`src/rtl/key_debounce_repeat.sv`:
```
// Push-button conditioner: 2-FF sync, debounce, hold-to-repeat.
// Per key: debounced level, press pulse (with repeat), release pulse.
module key_debounce_repeat #(
   parameter int N_KEYS              = 2,
   parameter int DEBOUNCE_CYCLES     = 500_000,
   parameter int REPEAT_DELAY_CYCLES = 25_000_000,
   parameter int REPEAT_RATE_CYCLES  = 5_000_000
) (
   input  logic              clk,
   input  logic              reset,
   input  logic [N_KEYS-1:0] key_n,
   output logic [N_KEYS-1:0] key_level,
   output logic [N_KEYS-1:0] key_press,
   output logic [N_KEYS-1:0] key_release
);

   localparam int MAX_A =
      (DEBOUNCE_CYCLES > REPEAT_DELAY_CYCLES) ?
      DEBOUNCE_CYCLES : REPEAT_DELAY_CYCLES;
   localparam int MAX_P =
      (MAX_A > REPEAT_RATE_CYCLES) ? MAX_A : REPEAT_RATE_CYCLES;
   localparam int CW = $clog2(MAX_P) + 1;

   localparam logic [CW-1:0] DEB_LAST = CW'(DEBOUNCE_CYCLES - 1);
   localparam logic [CW-1:0] DLY_LAST =
      CW'((REPEAT_DELAY_CYCLES == 0) ? 0 : REPEAT_DELAY_CYCLES - 1);
   localparam logic [CW-1:0] RPT_LAST = CW'(REPEAT_RATE_CYCLES - 1);
   localparam logic [CW-1:0] CNT_MAX  = '1;
   localparam logic          RPT_EN   = (REPEAT_DELAY_CYCLES != 0);

   typedef enum logic [2:0] {
      S_IDLE,
      S_DEB_P,
      S_HELD_DLY,
      S_HELD_RPT,
      S_DEB_R
   } state_t;

   logic [N_KEYS-1:0] r_sync1;
   logic [N_KEYS-1:0] r_sync2;
   logic [N_KEYS-1:0] w_s;

   // Two-stage synchronizer; resets to "released"
   always_ff @(posedge clk or negedge reset) begin
      if (!reset) begin
         r_sync1 <= '1;
         r_sync2 <= '1;
      end else begin
         r_sync1 <= key_n;
         r_sync2 <= r_sync1;
      end
   end

   assign w_s = ~r_sync2;

   for (genvar g = 0; g < N_KEYS; g++) begin : g_key
      state_t        r_state;
      state_t        w_state_nxt;
      logic [CW-1:0] r_cnt;
      logic [CW-1:0] w_cnt_nxt;
      logic          r_level;
      logic          w_level_nxt;
      logic          r_press;
      logic          w_press_nxt;
      logic          r_rel;
      logic          w_rel_nxt;

      // State, counter and registered outputs
      always_ff @(posedge clk or negedge reset) begin
         if (!reset) begin
            r_state <= S_IDLE;
            r_cnt   <= '0;
            r_level <= 1'b0;
            r_press <= 1'b0;
            r_rel   <= 1'b0;
         end else begin
            r_state <= w_state_nxt;
            r_cnt   <= w_cnt_nxt;
            r_level <= w_level_nxt;
            r_press <= w_press_nxt;
            r_rel   <= w_rel_nxt;
         end
      end

      // Next state; every transition reloads the counter
      always_comb begin
         w_state_nxt = r_state;
         w_cnt_nxt   = r_cnt + 1'b1;
         w_level_nxt = r_level;
         w_press_nxt = 1'b0;
         w_rel_nxt   = 1'b0;
         unique case (r_state)
            S_IDLE: begin
               w_level_nxt = 1'b0;
               w_cnt_nxt   = '0;
               if (w_s[g]) w_state_nxt = S_DEB_P;
            end
            S_DEB_P: begin
               if (!w_s[g]) begin
                  w_state_nxt = S_IDLE;
                  w_cnt_nxt   = '0;
               end else if (r_cnt == DEB_LAST) begin
                  w_state_nxt = S_HELD_DLY;
                  w_cnt_nxt   = '0;
                  w_level_nxt = 1'b1;
                  w_press_nxt = 1'b1;
               end
            end
            S_HELD_DLY: begin
               if (!w_s[g]) begin
                  w_state_nxt = S_DEB_R;
                  w_cnt_nxt   = '0;
               end else if (RPT_EN && r_cnt == DLY_LAST) begin
                  w_state_nxt = S_HELD_RPT;
                  w_cnt_nxt   = '0;
                  w_press_nxt = 1'b1;
               end else if (r_cnt == CNT_MAX) begin
                  w_cnt_nxt   = r_cnt;
               end
            end
            S_HELD_RPT: begin
               if (!w_s[g]) begin
                  w_state_nxt = S_DEB_R;
                  w_cnt_nxt   = '0;
               end else if (r_cnt == RPT_LAST) begin
                  w_cnt_nxt   = '0;
                  w_press_nxt = 1'b1;
               end
            end
            S_DEB_R: begin
               if (w_s[g]) begin
                  w_state_nxt = S_HELD_DLY;
                  w_cnt_nxt   = '0;
               end else if (r_cnt == DEB_LAST) begin
                  w_state_nxt = S_IDLE;
                  w_cnt_nxt   = '0;
                  w_level_nxt = 1'b0;
                  w_rel_nxt   = 1'b1;
               end
            end
            default: begin
               w_state_nxt = S_IDLE;
               w_cnt_nxt   = '0;
               w_level_nxt = 1'b0;
            end
         endcase
      end

      assign key_level[g]   = r_level;
      assign key_press[g]   = r_press;
      assign key_release[g] = r_rel;
   end

endmodule

```
`config.mk`:
```
export PLATFORM = asap7
export DESIGN_NAME = key_debounce_repeat
export DESIGN_NICKNAME = d
export VERILOG_FILES = /design/src/rtl/key_debounce_repeat.sv
export SDC_FILE = /design/constraint.sdc
export NUM_CORES = 1
export LEC_CHECK = 0
export BUFFER_PORTS_ARGS = -buffer_cell BUFx4_ASAP7_75t_R
export CAP_MARGIN = 20
export CELL_PAD_IN_SITES_DETAIL_PLACEMENT = 0
export CELL_PAD_IN_SITES_GLOBAL_PLACEMENT = 1
export CORE_UTILIZATION = 52
export CORNER = TC
export DETAILED_ROUTE_END_ITERATION = 12
export PLACE_DENSITY_LB_ADDON = 0.1
export SYNTH_ARGS = -nofsm -noshare
export SYNTH_HDL_FRONTEND = slang
export SYNTH_SLANG_ARGS = --single-unit
```
`constraint.sdc`:
```
# times in ps, capacitances in fF
create_clock -name clk -period 554 [get_ports clk]
set_clock_uncertainty 5 [all_clocks]
set_input_delay 110.8 -clock clk [delete_from_list [all_inputs] [get_ports clk]]
set_output_delay 110.8 -clock clk [all_outputs]
set_load 2 [all_outputs]
```
==> run summary, run 1 <==
Final Power -> 0.221 mW
distinct cell type count after synthesis -> 32
ys flop type -> DFFASRHQNx1
Worst Path Max Fanout -> 21
GRT overflow -> 0
Sw Pwr -> 0.0647 mW
Setup violations, final -> 0
CP Data Required Time -> 595 ps
total clock sinks -> 68
die height -> 12.8 um
Skew-Pair Late Insertion Delay -> 64 ps
Top delay family on crit path -> simple AND/OR/NAND/NOR gates
combinational power share -> 6.1%
average wire length per cell after detail routing -> 1.87 um
Slew Limit Fails -> 0
cell count after synthesis -> 421
Levels on crit path -> 6
Post-DRT Antenna Nets -> 0
Max Cap Viol -> 0
WHS -> 42.5 ps
kind of critical path -> reg -> reg
share of total power in sequential cells -> 38.8%
GR Util All Layers -> 8.28%
Worst Max-Slew Pin Slew -> 190 ps
startpoint types -> register
I/O pin total -> 10
RSZ-0062 raised after global routing -> no
Worst EP arrival -> 513 ps
core area -> 113 um^2
Cell Int Power -> 0.157 mW
Seq cells post-synth -> 68
vias in the first global route -> 3,746
Synth area leaders -> DFFASRHQNx1 (42%), XOR2x2 (5.3%), AO21x1 (5.0%)
PortBufs -> 9
Final HPWL DP -> 721 um
die area -> 164 um^2
Setup WS post-layout -> 82.0 ps
Syn Area/Cell -> 0.144 um^2
share of cells above drive strength 1 -> 24.9%
worst r2r path cells -> 6
nets -> 484
DRC violations left -> 0
vias per cell -> 7.22
reg-to-reg setup timing slack -> 82 ps
Slowest Stage Delay on Critical Path -> 79 ps
H-Tree Depth -> 3
most frequent cells in the layout -> DFFASRHQNx1 (68), TIEHIx1 (68), INVx1 (37)
status -> completed
Clk network pwr share -> 55.1%
starting density of the core -> 53.6%
CP dominant cell by count -> OR4x1
asr flop ratio synth -> 100%
pwr dens -> 3320 mW/mm^2
CTS tree -> done
Post-Route WL -> 1050 um
Max-slew headroom -> 40.7%
die width -> 12.8 um
via count -> 4,066
number of buffers created by CTS -> 9
Fmax -> 2120 MHz
Clock Pin Slew Worst Setup and Hold Paths -> 20 ps
post-synth top area cell -> DFFASRHQNx1
largest net degree at the start of global routing -> 69
sequential cell area fraction in the yosys report -> 42.5%
# hold bufs at CTS -> 0
Hold Fails Final Rpt -> 0
drt first pass iters -> 4
post-CTS setup buffer count -> 0
Final TNS setup -> 0 ps
drt initial violations -> 112
Area growth, synth to finish -> 9.94%
hold path cells -> 1
ant diodes -> 0
period utilization -> 85.2%
LEAKAGE -> 51.4 nW
number of gates resized after cts -> 0
WP buf/inv -> 0
Routability Congestion -> 0.544
first-pass GRT wire length -> 1780 um
std cell rows -> 39
Hold WC Path Type -> reg -> reg
clock root cell -> BUFx4
clk buf depth -> 2
switch share -> 29.2%
worst vdd ir -> 2.58 mV
Critical Path End Type -> register
critical-path cell list -> OR4x1 -> OR3x2 -> OR4x1 -> OR5x2 -> NOR3x2 -> AO31x2
mapped cell area -> 60.7 um^2
post-synth top area share -> 42.5%
fin crit period -> 472 ps
Yosys warning count -> 1
slowest CP cell -> DFFASRHQNx1
pre-CTS WS -> 85.7 ps
## worst paths after layout
path	startpoint	end
max in group asynchronous	reset	r_sync2[1]
worst max register to register	g_key[1].r_cnt[0]	g_key[1].r_cnt[14]
worst min-delay path	r_sync1[1]	r_sync2[1]
worst max-delay path	g_key[1].r_cnt[0]	g_key[1].r_cnt[14]
worst min register to register	r_sync1[1]	r_sync2[1]
min in group asynchronous	reset	g_key[0].r_cnt[17]
## per-layer routing
| layer | global-route usage (%) | up-vias | routed length (um) |
|---|---|---|---|
| M7 | 0 | - | 0 |
| M6 | 0 | 0 | 0 |
| M5 | 1.76 | 0 | 14 |
| M4 | 3.06 | 17 | 80 |
| M3 | 15.8 | 181 | 501 |
| M2 | 20.1 | 2339 | 453 |
| M1 | - | 1529 | - |
## sequential cells by signal (all words and copies together), names as in the netlist
name           cells
g_key.r_state      6
g_key.r_cnt       52
g_key.r_rel        2
r_sync2            2
g_key.r_level      2
g_key.r_press      2
r_sync1            2
## power by group through the flow
stage	Clock [mW]	Combinational [mW]	Sequential, mW
2_1_floorplan	0	0.0109	0.0872
3_3_place_gp	0	0.0133	0.0884
3_5_place_dp	0	0.0135	0.0884
4_1_cts	0.124	0.0136	0.0858
5_1_grt	0.129	0.0146	0.0859
6_report	0.122	0.0136	0.0858
## logic make-up after synthesis
| family | Yosys count | synth area share, % |
|---|---|---|
| flops | 68 | 42.5 |
| xor+xnor | 35 | 9.25 |
| buf+inv | 66 | 6.49 |
| compound gates | 87 | 15.1 |
| simple gates | 164 | 26.7 |
| other cells | 1 | 0.0721 |
## worst reg2reg max path: cells and delay by family (launching register included)
| family | cells | stage delay (ps) |
|---|---|---|
| AOI/OAI and AO/OA | 1 | 46 |
| DFF | 1 | 79 |
| and+or+nand+nor | 5 | 325 |
## through the flow
stage | cell area [um^2] | utilization [%] | std cells
finish | 66.7 | 59.0 | 563
global route | 66.7 | 59.0 | 563
CTS | 66.7 | 59.0 | 563
detailed placement | 64.6 | 57.1 | 547
global placement | 64.6 | 57.1 | 547
floorplan | 63.6 | - | 488
## synth_stat cells, types with 3 or more instances
cell type / instances
OR5x1: 12
OR2x2: 11
OR3x1: 31
AO21x2: 19
AND3x1: 9
DFFASRHQNx1: 68
OA21x2: 6
XOR2x2: 20
BUFx2: 23
AO21x1: 35
NOR3x1: 4
INVx1: 37
AND4x1: 12
OA211x2: 4
AO31x2: 3
NAND3x1: 3
NOR2x1: 20
XNOR2x2: 15
NAND2x1: 16
AO32x1: 4
AOI21x1: 5
AND5x1: 8
OR4x1: 21
OAI21x1: 10
AND2x2: 14
BUFx3: 4
## cell type report
cell class,instances,area [um^2]
Fill cell,657,46.4
Multi-Input combinational cell,286,30.9
Sequential cell,68,25.8
Tie cell,68,2.97
Tap cell,78,2.27
Clock buffer,15,2.06
Inverter,37,1.62
Timing Repair Buffer,10,1.01
Clock inverter,1,0.0875
No activity file was read; power rests on OpenSTA's default activity.
==> run 2: changes to the inputs <==
--- a/config.mk
+++ b/config.mk
@@ -5,7 +5,7 @@
 export SDC_FILE = /design/constraint.sdc
 export NUM_CORES = 1
 export LEC_CHECK = 0
-export BUFFER_PORTS_ARGS = -buffer_cell BUFx4_ASAP7_75t_R
+export BUFFER_PORTS_ARGS = -buffer_cell BUFx2_ASAP7_75t_R
 export CAP_MARGIN = 20
 export CELL_PAD_IN_SITES_DETAIL_PLACEMENT = 0
 export CELL_PAD_IN_SITES_GLOBAL_PLACEMENT = 1
==> run summary, run 2 (same netlist as run 1, synthesis figures left out) <==
DRC violations left -> 0 (unchanged)
slowest CP cell -> DFFASRHQNx1
LEAKAGE -> 50.2 nW (-2.4%)
CP Data Required Time -> 596 ps (about the same)
hold path cells -> 1 (unchanged)
H-Tree Depth -> 3 (unchanged)
die width -> 12.8 um (unchanged)
combinational power share -> 6.6% (+0.5 points)
critical-path cell list -> OR4x1 -> OR3x2 -> OR4x1 -> OR5x2 -> NOR3x2 -> AO31x2
Detail Route M3 WL -> 489 um (-2.4%)
Clk network pwr share -> 51.5% (-3.6 points)
# hold bufs at CTS -> 0 (unchanged)
pwr dens -> 3100 mW/mm^2 (-6.7%)
clk buf depth -> 2 (unchanged)
Worst Max-Slew Pin Slew -> 208 ps (+18.3 ps)
I/O pin total -> 10 (unchanged)
CP dominant cell by count -> OR4x1
std cell rows -> 39 (unchanged)
Max-slew headroom -> 34.9% (-5.7 points)
clock root cell -> BUFx4
post-CTS setup buffer count -> 0 (unchanged)
Top Registers -> g_key.r_cnt: 52 flops, g_key.r_state: 6 flops
Post-Route WL -> 1040 um (-1.0%)
share of total power in sequential cells -> 41.9% (+3.1 points)
number of gates resized after cts -> 0 (unchanged)
most frequent cells in the layout -> DFFASRHQNx1 (68), TIEHIx1 (68), INVx1 (37)
PortBufs -> 9 (unchanged)
Cell Int Power -> 0.143 mW (-8.6%)
GRT overflow -> 0 (unchanged)
Critical Path End Type -> register
Skew-Pair Late Insertion Delay -> 64 ps (about the same)
Post-DRT Antenna Nets -> 0 (unchanged)
DRT M2 WL -> 458 um (+1.1%)
Worst Path Max Fanout -> 21 (unchanged)
fin crit period -> 473 ps (+0.787 ps)
Final Power -> 0.205 mW (-7.5%)
average wire length per cell after detail routing -> 1.85 um (-1.0%)
Final TNS setup -> 0 ps (unchanged)
ant diodes -> 0 (unchanged)
max FFs per register -> 52 (unchanged)
die height -> 12.8 um (unchanged)
via count -> 4,047 (-0.47%)
status -> completed
M4 wire len -> 79 um (-1.3%)
first-pass GRT wire length -> 1790 um (+0.68%)
Clock Pin Slew Worst Setup and Hold Paths -> 20 ps (about the same)
drt first pass iters -> 4 (unchanged)
Routability Congestion -> 0.550 (+1.2%)
Sw Pwr -> 0.0616 mW (-4.8%)
WP buf/inv -> 0 (unchanged)
total clock sinks -> 68 (unchanged)
Final HPWL DP -> 717 um (-0.60%)
Slew Limit Fails -> 0 (unchanged)
Biggest register -> g_key.r_cnt
Setup violations, final -> 0 (unchanged)
starting density of the core -> 53.6% (unchanged)
Hold WC Path Type -> reg -> reg
Levels on crit path -> 6 (unchanged)
nets -> 485 (+0.21%)
kind of critical path -> reg -> reg
period utilization -> 85.3% (+0.14 points)
GR Util All Layers -> 8.34% (+0.060 points)
Hold Fails Final Rpt -> 0 (unchanged)
vias per cell -> 7.19 (-0.47%)
die area -> 164 um^2 (unchanged)
Max Cap Viol -> 0 (unchanged)
switch share -> 30.1% (+0.86 points)
startpoint types -> register
Area growth, synth to finish -> 9.01%
Worst EP arrival -> 515 ps (about the same)
Top delay family on crit path -> simple AND/OR/NAND/NOR gates
number of buffers created by CTS -> 9 (unchanged)
worst vdd ir -> 2.69 mV (+4.3%)
largest net degree at the start of global routing -> 46 (-33%)
utilization after layout -> 58.5% (-0.50 points)
DR top layer -> M5
Slowest Stage Delay on Critical Path -> 78 ps (about the same)
core area -> 113 um^2 (unchanged)
Fmax -> 2110 MHz (-0.17%)
vias in the first global route -> 3,651 (-2.5%)
CTS tree -> done
share of cells above drive strength 1 -> 24.9% (unchanged)
RSZ-0062 raised after global routing -> no
worst r2r path cells -> 6 (unchanged)
drt initial violations -> 129 (+15%)
==> run 2: changes by cell type in the layout (fill, tap and decap cells not counted) <==
cell   previous run  this run
BUFx4            18         9
INVx4             1         0
BUFx3             1         2
BUFx8             3         0
BUFx2             0        12
==> run 2: layout make-up <==
type,count,area [um^2]
Clock buffer,15,1.75
Tie cell,68,2.97
Fill cell,629,47.0
Multi-Input combinational cell,286,30.9
Sequential cell,68,25.8
Tap cell,78,2.27
Timing Repair Buffer,11,0.831
Inverter,37,1.62
==> run 2: final timing paths <==
kind | startpoint | to | slack [ps]
min in group asynchronous | reset | g_key[0].r_cnt[18] | 74
setup reg to reg | g_key[1].r_cnt[0] | g_key[1].r_cnt[14] | 81
setup / recovery | g_key[1].r_cnt[0] | g_key[1].r_cnt[14] | 81
max in group asynchronous | reset | g_key[1].r_cnt[1] | 336
hold reg to reg | r_sync1[0] | r_sync2[0] | 42
hold / removal | r_sync1[0] | r_sync2[0] | 42
==> run 2: routing by layer <==
metal / GRT usage [%] / up-vias
M7: 0 / -
M6: 0 / 0
M4: 3.01 / 20
M3: 15.0 / 151
M2: 21.5 / 2346
M5: 1.68 / 0
M1: - / 1530
==> run 2: stage by stage <==
step / area, um^2 / hold slack [ps] / cells / setup slack, ps
finish: 66.2 / 42.3 / 563 / 81.2
detailed placement: 64.4 / 42.3 / 548 / 86.3
floorplan: 63.6 / 41.6 / 488 / 147
global route: 66.2 / 36.4 / 563 / 69.9
global placement: 64.4 / 42.6 / 548 / 92.8
CTS: 66.2 / 40.3 / 563 / 85.3
==> run 2: power groups by stage <==
| stage | Sequential, mW | Combinational, mW | Clock (mW) |
|---|---|---|---|
| 6_report | 0.0859 | 0.0135 | 0.105 |
| 5_1_grt | 0.0860 | 0.0147 | 0.113 |
| 2_1_floorplan | 0.0872 | 0.0109 | 0 |
| 4_1_cts | 0.0859 | 0.0135 | 0.108 |
| 3_5_place_dp | 0.0884 | 0.0134 | 0 |
| 3_3_place_gp | 0.0884 | 0.0133 | 0 |
==> run 3: changes to the inputs <==
--- a/config.mk
+++ b/config.mk
@@ -9,7 +9,7 @@
 export CAP_MARGIN = 20
 export CELL_PAD_IN_SITES_DETAIL_PLACEMENT = 0
 export CELL_PAD_IN_SITES_GLOBAL_PLACEMENT = 1
-export CORE_UTILIZATION = 52
+export CORE_UTILIZATION = 56
 export CORNER = TC
 export DETAILED_ROUTE_END_ITERATION = 12
 export PLACE_DENSITY_LB_ADDON = 0.1
==> constraint.sdc (replaced) <==
# times in ps, capacitances in fF
create_clock -name clk -period 600 [get_ports clk]
set_clock_uncertainty 5 [all_clocks]
set_input_delay 120 -clock clk [delete_from_list [all_inputs] [get_ports clk]]
set_output_delay 120 -clock clk [all_outputs]
set_load 2 [all_outputs]
==> run summary, run 3 (same netlist as run 1, synthesis figures left out) <==
period utilization -> 79.3% (-6.0 points)
most frequent cells in the layout -> DFFASRHQNx1 (68), TIEHIx1 (68), INVx1 (37)
DP Area -> 64.3 um^2 (-0.23%)
Routability Congestion -> 0.573 (+4.1%)
Worst Path Max Fanout -> 21 (unchanged)
die height -> 12.4 um (-3.1%)
Final HPWL DP -> 722 um (+0.74%)
CP Data Required Time -> 642 ps (+46 ps)
Hold Fails Final Rpt -> 0 (unchanged)
Hold Crit Start -> r_sync1[1]
Slew Limit Fails -> 0 (unchanged)
share of cells above drive strength 1 -> 24.8% (-0.16 points)
core area -> 106 um^2 (-6.0%)
fin crit period -> 476 ps (+3.07 ps)
Worst EP arrival -> 518 ps (+3 ps)
startpoint types -> register
Final TNS setup -> 0 ps (unchanged)
via count -> 4,100 (+1.3%)
FF-to-FF End -> g_key[1].r_cnt[14]
CTS tree -> done
Max Cap Viol -> 0 (unchanged)
GR Util All Layers -> 8.81% (+0.47 points)
std cell rows -> 38 (-2.6%)
hold path cells -> 1 (unchanged)
Max-slew headroom -> 40.1% (+5.1 points)
status -> completed
worst r2r path cells -> 6 (unchanged)
Slowest Stage Delay on Critical Path -> 82 ps (+4 ps)
LEAKAGE -> 49.2 nW (-1.9%)
Hold WC Path Type -> reg -> reg
Biggest register -> g_key.r_cnt
Final Power -> 0.169 mW (-18%)
I/O pin total -> 10 (unchanged)
DRC violations left -> 0 (unchanged)
Setup violations, final -> 0 (unchanged)
total clock sinks -> 68 (unchanged)
GRT overflow -> 0 (unchanged)
Post-Route WL -> 1040 um (about the same)
FILL cells -> 608 (-3.3%)
number of gates resized after cts -> 0 (unchanged)
Clock Pin Slew Worst Setup and Hold Paths -> 32 ps (+12 ps)
clock root cell -> BUFx2
max FFs per register -> 52 (unchanged)
largest net degree at the start of global routing -> 40 (-13%)
Skew-Pair Late Insertion Delay -> 64 ps (about the same)
Area growth, synth to finish -> 8.07%
placed insts -> 545 (-0.55%)
Top Registers -> g_key.r_cnt: 52 flops, g_key.r_state: 6 flops
worst vdd ir -> 1.70 mV (-37%)
die area -> 154 um^2 (-6.0%)
PortBufs -> 9 (unchanged)
critical-path cell list -> OR4x1 -> OR3x2 -> OR4x1 -> OR5x2 -> NOR3x2 -> AO31x2
Hold Path End -> r_sync2[1]
Worst Max-Slew Pin Slew -> 192 ps (-16.3 ps)
starting density of the core -> 57.1% (+3.4 points)
first-pass GRT wire length -> 1740 um (-2.9%)
die width -> 12.4 um (-3.1%)
slowest CP cell -> DFFASRHQNx1
WHS -> 40.6 ps (-1.62 ps)
vias in the first global route -> 3,670 (+0.52%)
clk buf depth -> 2 (unchanged)
CP dominant cell by count -> OR4x1
non-filler cells, final -> 560 (-0.53%)
pwr dens -> 2570 mW/mm^2 (-17%)
# hold bufs at CTS -> 0 (unchanged)
drt initial violations -> 118 (-8.5%)
vias per cell -> 7.32 (+1.9%)
drt first pass iters -> 6 (+2)
ant diodes -> 0 (unchanged)
Post-DRT Antenna Nets -> 0 (unchanged)
post-CTS setup buffer count -> 0 (unchanged)
H-Tree Depth -> 3 (unchanged)
Worst R2R Start -> g_key[1].r_cnt[0]
Critical Path End Type -> register
kind of critical path -> reg -> reg
nets -> 484 (-0.21%)
fin area -> 65.6 um^2 (-0.86%)
average wire length per cell after detail routing -> 1.86 um (+0.63%)
reg-to-reg setup timing slack -> 124 ps (+43 ps)
number of buffers created by CTS -> 9 (unchanged)
Fmax -> 2100 MHz (-0.65%)
RSZ-0062 raised after global routing -> no
==> run 3: changes by cell type in the layout (fill, tap and decap cells not counted) <==
cell / before / now
BUFx4: 9 / 0
INVx3: 0 / 1
BUFx10: 3 / 1
BUFx8: 0 / 1
BUFx2: 12 / 21
BUFx3: 2 / 1
==> run 3: critical path: cells and delay by family, from the launching register on <==
family           cells  cell delay [ps]
flip-flops           1               82
AND/OR/NAND/NOR      5              321
AO/OA/AOI/OAI        1               44
==> run 3: metal layers <==
metal  wire length, um  global-route usage, %  part of all wire, %  up-vias
M5                  19                   2.78                  1.8        0
M7                   0                      0                    0        -
M1                   -                      -                    -     1528
M4                  99                   2.05                  9.5       19
M6                   0                      0                    0        0
M2                 453                   23.5                   44     2333
M3                 468                   15.4                   45      220
==> run 3: cell type report <==
class	count	area, um^2	share of cell area [%]
Sequential cell	68	25.8	39.3
Timing Repair Buffer	10	0.744	1.13
Clock inverter	1	0.0729	0.111
Multi-Input combinational cell	286	30.9	47.2
Clock buffer	14	1.25	1.91
Inverter	37	1.62	2.47
Tie cell	68	2.97	4.53
Tap cell	76	2.22	3.38
==> run 3: power breakdown <==
group / internal, mW / total [mW] / switching, mW
Sequential: 0.0765 / 0.0789 / 0.00245
Clock: 0.0330 / 0.0772 / 0.0442
Combinational: 0.00282 / 0.0126 / 0.00969
Total: 0.112 / 0.169 / 0.0564
==> run 3: stage by stage <==
stage / worst slack (ps) / utilization [%]
floorplan: 193 / -
global placement: 140 / 60.4
detailed placement: 133 / 60.4
CTS: 126 / 61.7
global route: 114 / 61.7
finish: 124 / 61.7
==> run 3: worst max path at each step <==
stage,cells past startpoint,start,slack [ps],to
after floorplan,9,g_key[1].r_cnt[0],193,g_key[1].r_cnt[14]
after global placement,6,g_key[1].r_cnt[0],140,g_key[1].r_cnt[14]
after detailed placement,6,g_key[1].r_cnt[0],133,g_key[1].r_cnt[14]
after CTS,6,g_key[1].r_cnt[0],126,g_key[1].r_cnt[14]
after global routing,6,g_key[1].r_cnt[0],114,g_key[1].r_cnt[14]
final,6,g_key[1].r_cnt[0],124,g_key[1].r_cnt[14]
